### config.mk
export PLATFORM = asap7
export DESIGN_NAME = decode_hazard_ctrl
export DESIGN_NICKNAME = d
export VERILOG_FILES = /design/src/rtl/decode_hazard_ctrl.sv
export SDC_FILE = /design/constraint.sdc
export NUM_CORES = 1
export LEC_CHECK = 0
export BUFFER_PORTS_ARGS = -buffer_cell BUFx2_ASAP7_75t_R
export CORE_UTILIZATION = 54
export CORNER = WC
export DETAILED_ROUTE_END_ITERATION = 12
export HOLD_SLACK_MARGIN = 5.0
export PLACE_DENSITY = 0.81
export REMOVE_ABC_BUFFERS = 1
export SYNTH_ARGS = -nofsm -noshare
export SYNTH_HDL_FRONTEND = slang
export SYNTH_SLANG_ARGS = --single-unit
### constraint.sdc
# times in ps, capacitances in fF
create_clock -name clk_i -period 1170 [get_ports clk_i]
set_input_delay 234 -clock clk_i [delete_from_list [all_inputs] [get_ports clk_i]]
set_output_delay 234 -clock clk_i [all_outputs]
set_load 5 [all_outputs]
### src/rtl/decode_hazard_ctrl.sv
// Hazard sequencer for the fetch/decode pipeline registers: turns load-use,
// multi-cycle busy, mispredict and serializing conditions into stall/flush controls.
module decode_hazard_ctrl #(
    parameter int unsigned REDIRECT_CYCLES = 1,
    parameter int unsigned CNT_W           = 32
) (
    input  logic             clk_i,
    input  logic             reset_n_i,
    input  logic             valid_de_i,
    input  logic [4:0]       rs1_de_i,
    input  logic [4:0]       rs2_de_i,
    input  logic             serialize_de_i,
    input  logic             valid_ex_i,
    input  logic [4:0]       rd_ex_i,
    input  logic             load_ex_i,
    input  logic             mc_busy_ex_i,
    input  logic             valid_mem_i,
    input  logic             valid_wb_i,
    input  logic             mispredict_ex_i,
    output logic             stall_fi_o,
    output logic             stall_de_o,
    output logic             stall_ex_o,
    output logic             flush_de_o,
    output logic             flush_ex_o,
    output logic [CNT_W-1:0] stall_cnt_o
);

    typedef enum logic [1:0] {
        RUN,
        MC_WAIT,
        DRAIN,
        REDIRECT
    } state_t;

    localparam logic [2:0] REDIR_LOAD = 3'(REDIRECT_CYCLES);
    localparam state_t     MISP_NEXT  = (REDIRECT_CYCLES > 0) ? REDIRECT : RUN;

    state_t           state_q, state_d;
    logic [2:0]       redir_q, redir_d;
    logic [CNT_W-1:0] stall_cnt_q;

    logic load_use;
    logic drained;
    logic ser_pending;

    assign load_use = load_ex_i & valid_ex_i & valid_de_i & (rd_ex_i != 5'd0) &
                      ((rd_ex_i == rs1_de_i) | (rd_ex_i == rs2_de_i));
    assign drained  = ~valid_ex_i & ~valid_mem_i & ~valid_wb_i;

    // A serializing instruction stays parked until the pipeline behind it is
    // empty; once in DRAIN the held decode register keeps it pending.
    assign ser_pending = ((serialize_de_i & valid_de_i) | (state_q == DRAIN)) & ~drained;

    always_comb begin
        // NOTE: every output and next-state term gets a default first so no
        // branch below can leave one unassigned and infer a latch.
        stall_fi_o = 1'b0;
        stall_de_o = 1'b0;
        stall_ex_o = 1'b0;
        flush_de_o = 1'b0;
        flush_ex_o = 1'b0;
        state_d    = state_q;
        redir_d    = redir_q;

        if (!reset_n_i) begin
            flush_de_o = 1'b1;
            flush_ex_o = 1'b1;
        end else if (mispredict_ex_i) begin
            flush_de_o = 1'b1;
            flush_ex_o = 1'b1;
            state_d    = MISP_NEXT;
            redir_d    = REDIR_LOAD;
        end else if (state_q == REDIRECT) begin
            flush_de_o = 1'b1;
            redir_d    = redir_q - 3'd1;
            if (redir_q <= 3'd1) begin
                state_d = RUN;
            end
        end else if (mc_busy_ex_i) begin
            stall_fi_o = 1'b1;
            stall_de_o = 1'b1;
            stall_ex_o = 1'b1;
            state_d    = MC_WAIT;
        end else if (load_use || ser_pending) begin
            // Hold fetch/decode and let execute take a bubble.
            stall_fi_o = 1'b1;
            stall_de_o = 1'b1;
            flush_ex_o = 1'b1;
            state_d    = ser_pending ? DRAIN : RUN;
        end else begin
            state_d = RUN;
        end
    end

    // NOTE: sequential state uses non-blocking assignments so every register
    // samples the pre-edge values regardless of statement order.
    always_ff @(posedge clk_i or negedge reset_n_i) begin
        if (!reset_n_i) begin
            state_q     <= RUN;
            redir_q     <= 3'd0;
            stall_cnt_q <= '0;
        end else begin
            state_q <= state_d;
            redir_q <= redir_d;
            if (stall_de_o) begin
                stall_cnt_q <= stall_cnt_q + CNT_W'(1);
            end
        end
    end

    assign stall_cnt_o = stall_cnt_q;

endmodule

==> results of run 1 <==
## stage by stage
stage,std cells,worst slack (ps),power [mW],util [%]
final,366,319,0.0811,68.2
after global routing,366,297,0.0840,68.2
after CTS,366,321,0.0816,68.2
after detailed placement,358,321,0.0626,66.7
after global placement,358,327,0.0622,66.7
after floorplan,240,382,0.0542,-
## synth_stat cells, drive strengths merged
cell type,instances,area [um^2]
AO21,6,0.525
INV,42,1.84
AND3,1,0.0875
AND2,3,0.262
AO22,1,0.131
OR2,6,0.525
OR4,13,1.33
DFFASRHQN,37,14.0
AND5,2,0.233
OAI21,5,0.583
OR5,10,1.17
XNOR2,37,6.08
TIEHI,1,0.0437
OR3,19,1.66
NOR2,5,0.437
AO31,1,0.233
AO32,1,0.117
OA21,6,0.612
NAND2,5,0.437
AND4,2,0.204
NOR3,1,0.160
BUF,10,0.875
## worst max-delay path: cells and delay by family
kind	cells	cell delay, ps
buffers and inverters	3	157
AND/OR/NAND/NOR	2	100
AO/OA/AOI/OAI	1	113
## flip-flops by register name, indices dropped and copies added (netlist names)
register	count
redir_q	3
stall_cnt_o	32
state_q	2
## worst max path at each step
stage          startpoint         end  slack, ps  cells past startpoint
2_1_floorplan  rd_ex_i[4]  stall_de_o        382                      5
3_3_place_gp    reset_n_i  stall_de_o        327                      6
3_5_place_dp    reset_n_i  stall_fi_o        321                      6
4_1_cts         reset_n_i  stall_fi_o        321                      6
5_1_grt         reset_n_i  stall_fi_o        297                      6
6_report        reset_n_i  stall_fi_o        319                      6
## where the power goes
| part | internal (mW) | switching [mW] |
|---|---|---|
| clock network | 0.00938 | 0.00997 |
| logic | 0.0123 | 0.0168 |
| registers | 0.0280 | 0.00431 |
| total | 0.0496 | 0.0311 |
## logic make-up (layout without fill, tap and decap cells)
logic type	count (synthesis)	after routing
AOI/OAI and AO/OA	20	20
other	1	37
buffers and inverters	52	112
DFF	37	37
and+or+nand+nor	67	67
xor gates and xnor gates	37	37
## metal layers
metal / share of wire, % / track usage [%] / vias up
M1: - / - / 837
M2: 32 / 15.2 / 1183
M3: 51 / 15.8 / 141
M4: 8.1 / 2.86 / 48
M5: 8.6 / 4.68 / 0
M6: 0 / 0 / 0
M7: 0 / 0 / -
## cells in the final DEF, fill, tap and decap left out, types with 6 or more instances in the layout
master	count
BUFx2	67
INVx1	42
DFFASRHQNx1	37
TIEHIx1	37
XNOR2x2	27
OR3x1	19
OR4x1	13
OR5x1	10
XNOR2x1	10
AO21x1	6
OR2x2	6
OA21x2	6
## layout make-up
cell class	instances	area share, %
Multi-Input combinational cell	124	37.6
Sequential cell	37	35.7
Timing Repair Buffer	62	11.5
Inverter	42	4.68
Tap cell	56	4.16
Tie cell	37	4.12
Clock buffer	7	1.97
Clock inverter	1	0.223
==> flow_metrics.env, run 1 <==
export IMPL_cpPeakStageDelay_ps=113
export IMPL_hold_end="stall_cnt_o[31]$_DFFE_PN0P_"
export IMPL_grt_pass1_vias=2119
export IMPL_crit_arrival_ps=617
export IMPL_hp_class="reg2reg"
export IMPL_setup_tns_ps=0
export IMPL_die_w_um=9.65
export IMPL_cts_buffers=5
export IMPL_portBuffers=61
export IMPL_critPathKind="in2out"
export IMPL_synthAdderAreaFrac_pct=0
export IMPL_drive_gt1_share_pct=36.5
export IMPL_hpwl_um=442
export IMPL_grt_max_degree=34
export IMPL_wl_m2_um=180
export IMPL_cap_violations=0
export IMPL_drc=0
export IMPL_hold_ws_ps=98.0
export IMPL_start_util_pct=54.8
export IMPL_overflow=0
export IMPL_synth_compound_area_share_pct=6.97
export IMPL_synth_simple_area_share_pct=20.6
export IMPL_clockRootBuffer="BUFx2"
export IMPL_fp_coreArea_um2=57.6
export IMPL_place_gp_congestion=0.522
export IMPL_dr_wl_m4_um=45
export IMPL_wl_per_cell_um=1.52
export IMPL_power_density_nw_per_um2=2060
export IMPL_hold_violations=0
export IMPL_drtIter0Drc=27
export IMPL_path_cells="BUFx2, NAND2x1, OR2x2, AO31x2, INVx1, BUFx2"
export IMPL_drt_wl_total_um=557
export IMPL_multi_input_area_um2=14.8
export IMPL_synth_xor_area_share_pct=19.3
export IMPL_vias=2209
export IMPL_max_vdd_ir_drop_mv=0.594
export IMPL_fill_cells=341
export IMPL_cp_start_kind="input pin"
export IMPL_end_kind="output port"
export IMPL_htree_num_levels=2
export IMPL_setup_violations_final=0
export IMPL_ys_ff_latch=37
export IMPL_area_sequential_um2=14.0
export IMPL_fmax_mhz=1180
export IMPL_finalCriticalPeriod_ps=851
export IMPL_fin_skew_ps=8.63
export IMPL_r2r_slack_ps=527
export IMPL_p_leak_nw=371
export IMPL_min_from="stall_cnt_o[31]$_DFFE_PN0P_"
export IMPL_fp_dieArea_um2=93.0
export IMPL_grtUsageTotal_pct=7.82
export IMPL_syn_inst=214
export IMPL_clockBufferDepth=2
export IMPL_grt_pass1_wl_um=897
export IMPL_netlist_area_um2=31.6
export IMPL_cp_common_cell="BUFx2"
export IMPL_drt_antenna_violating_nets=0
export IMPL_fin_area_um2=39.3
export IMPL_crit_path_max_fanout=33
export IMPL_worstMarginPinSlew_ps=194
export IMPL_yosysSeqAreaShare_pct=44.4
export IMPL_status="finished clean"
export IMPL_syn_area_per_cell_um2=0.148
export IMPL_cts_tree="done"
export IMPL_relSlewSlack_pct=39.5
export IMPL_cts_sinks=37
export IMPL_cts_resized_gates=0
export IMPL_avgViaCountPerCell=6.04
export IMPL_cts_hold_buf=0
export IMPL_crit_slowest_cell="AO31x2"
export IMPL_drtPass1Iterations=2
export IMPL_clkSlewWorstSetupHoldPaths_ps=58
export IMPL_fin_crit_sh_pct=72.7
export IMPL_io_pins=62
export IMPL_placed_area_um2=38.4
export IMPL_required_ps=936
export IMPL_drv_slew=0
export IMPL_die_h_um=9.65
export IMPL_antennaDiodeCount=0
export IMPL_rsz0062_at_grt="false"
export IMPL_yosys_warnings=1
export IMPL_reg2reg_depth=6
export IMPL_r2r_end="stall_cnt_o[27]$_DFFE_PN0P_"
export IMPL_synth_cell_types=24
export IMPL_cts_setup_buffers=0
export IMPL_num_rows=28
export IMPL_final_nets=334
export IMPL_wl_m3_um=282
export IMPL_synth_comb_area_leader="simple AND/OR/NAND/NOR gates"
export IMPL_clk_latency_ps=81
export IMPL_whs_path_depth=2
export IMPL_r2r_start="stall_cnt_o[0]$_DFFE_PN0P_"
export IMPL_synthToLayoutAreaGrowth_pct=24.4
Power figures use the tool's default switching activity.
==> run 2, diff against run 1 <==
Settings changed: CORE_UTILIZATION 54 to 49, PLACE_DENSITY 0.81 to 0.78.
Clock period 1170 ps to 700 ps, I/O delays scaled along.
==> run 2 against run 1 <==
Effect of this change: combinational power grew 67%; cell area grew 0.19%; register-to-register slack lost 470 ps; cell count grew 1.1%; global-route usage shrank 0.67 points; worst hold slack gained 0.24 ps; die area grew 8.1%; critical endpoint is now stall_cnt_o[25]$_DFFE_PN0P_; sequential share of layout area shrank 0.066 points; largest cell class unchanged; non-clock buffer count grew 2.
==> flow_metrics.env, run 2 (synthesis gave the netlist of run 1 again) <==
export IMPL_cts_hold_buf=0
export IMPL_cts_sinks=37
export IMPL_drv_slew=0
export IMPL_largest_register_ffs=32
export IMPL_relSlewSlack_pct=39.1
export IMPL_fin_area_um2=39.4
export IMPL_max_vdd_ir_drop_mv=0.909
export IMPL_io_pins=62
export IMPL_end_kind="flop"
export IMPL_rsz0062_at_grt="false"
export IMPL_multi_input_area_um2=14.8
export IMPL_place_gp_congestion=0.521
export IMPL_avgViaCountPerCell=5.93
export IMPL_fmax_mhz=1570
export IMPL_cpPeakStageDelay_ps=131
export IMPL_cp_start_kind="flop"
export IMPL_cts_tree="done"
export IMPL_hold_violations=0
export IMPL_setup_tns_ps=0
export IMPL_pre_cts_ws_ps=78.1
export IMPL_cts_setup_buffers=0
export IMPL_power_internal_mw=0.0789
export IMPL_power_density_nw_per_um2=3340
export IMPL_vias=2194
export IMPL_fp_coreArea_um2=62.6
export IMPL_area_sequential_um2=14.0
export IMPL_setup_violations_final=0
export IMPL_synthToLayoutAreaGrowth_pct=24.7
export IMPL_cts_resized_gates=0
export IMPL_hp_class="reg2reg"
export IMPL_drtIter0Drc=15
export IMPL_fp_dieArea_um2=101
export IMPL_die_w_um=10.0
export IMPL_switching_share_pct=39.7
export IMPL_layout_commonest_cell="BUFx2"
export IMPL_hpwl_um=440
export IMPL_antennaDiodeCount=0
export IMPL_wl_m3_um=273
export IMPL_finalCriticalPeriod_ps=639
export IMPL_clk_latency_ps=82
export IMPL_wl_per_cell_um=1.54
export IMPL_num_rows=29
export IMPL_path_delay_family="simple AND/OR/NAND/NOR gates"
export IMPL_worstMarginPinSlew_ps=195
export IMPL_clockRootBuffer="BUFx2"
export IMPL_fill_cells=361
export IMPL_p_total_mw=0.131
export IMPL_fin_skew_ps=9.74
export IMPL_seqPwrFrac_pct=41.3
export IMPL_wl_m2_um=195
export IMPL_fin_crit_sh_pct=91.2
export IMPL_grtUsageTotal_pct=7.14
export IMPL_portBuffers=61
export IMPL_required_ps=753
export IMPL_p_comb_share_pct=37.3
export IMPL_critPathKind="reg2reg"
export IMPL_die_h_um=10.0
export IMPL_htree_num_levels=2
export IMPL_clockBufferDepth=2
export IMPL_drt_antenna_violating_nets=0
export IMPL_grt_pass1_vias=2183
export IMPL_drt_wl_total_um=568
export IMPL_final_nets=336
export IMPL_power_frac_clock_pct=21.4
export IMPL_clkSlewWorstSetupHoldPaths_ps=53
export IMPL_crit_arrival_ps=692
export IMPL_grt_pass1_wl_um=921
export IMPL_cp_buffers_inverters=0
export IMPL_drtPass1Iterations=3
export IMPL_grt_max_degree=45
export IMPL_path_cells="OR3x1, OR3x1, OR4x1, OR4x1, OR5x1, XNOR2x2"
export IMPL_start_util_pct=50.4
export IMPL_drc=0
export IMPL_crit_path_max_fanout=19
export IMPL_status="finished clean"
export IMPL_power_switching_mw=0.0522
export IMPL_cap_violations=0
export IMPL_drive_gt1_share_pct=36.9
export IMPL_hold_ws_ps=98.2
export IMPL_placed_area_um2=38.6
export IMPL_overflow=0
export IMPL_cts_buffers=5
export IMPL_mostFrequentLayoutCells="BUFx2 (68), INVx1 (42), DFFASRHQNx1 (37), TIEHIx1 (37), XNOR2x2 (27)"
export IMPL_dr_wl_m4_um=62
export IMPL_crit_slowest_cell="OR4x1"
export IMPL_worst_slack_ps=61.4
export IMPL_p_leak_nw=370
-- run 2: layout make-up --
| type | instances | share of cell area [%] |
|---|---|---|
| Sequential cell | 37 | 35.6 |
| Inverter | 42 | 4.67 |
| Clock inverter | 2 | 0.371 |
| Clock buffer | 6 | 1.44 |
| Tap cell | 58 | 4.30 |
| Multi-Input combinational cell | 124 | 37.6 |
| Timing Repair Buffer | 64 | 11.9 |
| Tie cell | 37 | 4.11 |
-- run 2: path summary, 6_finish.rpt --
| path | endpoint | slack [ps] | cells after the start | from |
|---|---|---|---|---|
| worst max-delay path | stall_cnt_o[25]$_DFFE_PN0P_ | 61 | 6 | stall_cnt_o[1]$_DFFE_PN0P_ |
| worst min-delay path | stall_cnt_o[31]$_DFFE_PN0P_ | 98 | 2 | stall_cnt_o[31]$_DFFE_PN0P_ |
| worst max register to register | stall_cnt_o[25]$_DFFE_PN0P_ | 61 | 6 | stall_cnt_o[1]$_DFFE_PN0P_ |
| worst min register to register | stall_cnt_o[31]$_DFFE_PN0P_ | 98 | 2 | stall_cnt_o[31]$_DFFE_PN0P_ |
| max in group asynchronous | stall_cnt_o[6]$_DFFE_PN0P_ | 536 | 2 | reset_n_i |
| min in group asynchronous | redir_q[2]$_DFFE_PN0P_ | 109 | 2 | reset_n_i |
-- run 2: tightest hold or removal path: stages, from the launching register on --
cell	delay (ps)
DFFASRHQNx1	90
INVx1	25
XNOR2x1	15
-- run 2: power by group through the flow --
stage | Sequential, mW | Combinational [mW] | Clock, mW
after floorplan | 0.0541 | 0.0362 | 0
after CTS | 0.0541 | 0.0494 | 0.0286
after global placement | 0.0549 | 0.0490 | 0
final | 0.0542 | 0.0491 | 0.0281
after global routing | 0.0547 | 0.0512 | 0.0299
after detailed placement | 0.0553 | 0.0493 | 0
-- run 2: routing by layer --
metal,up-vias,share of wire [%],track usage (%)
M1,839,-,-
M2,1165,34,14.4
M3,143,48,14.0
M4,47,11,3.18
M5,0,6.3,3.53
M6,0,0,0
M7,-,0,0
-- run 2: stage by stage --
stage	util, %	std cells
3_3_place_gp	61.7	362
2_1_floorplan	-	240
4_1_cts	62.9	370
5_1_grt	62.9	370
3_5_place_dp	61.7	362
6_report	62.9	370
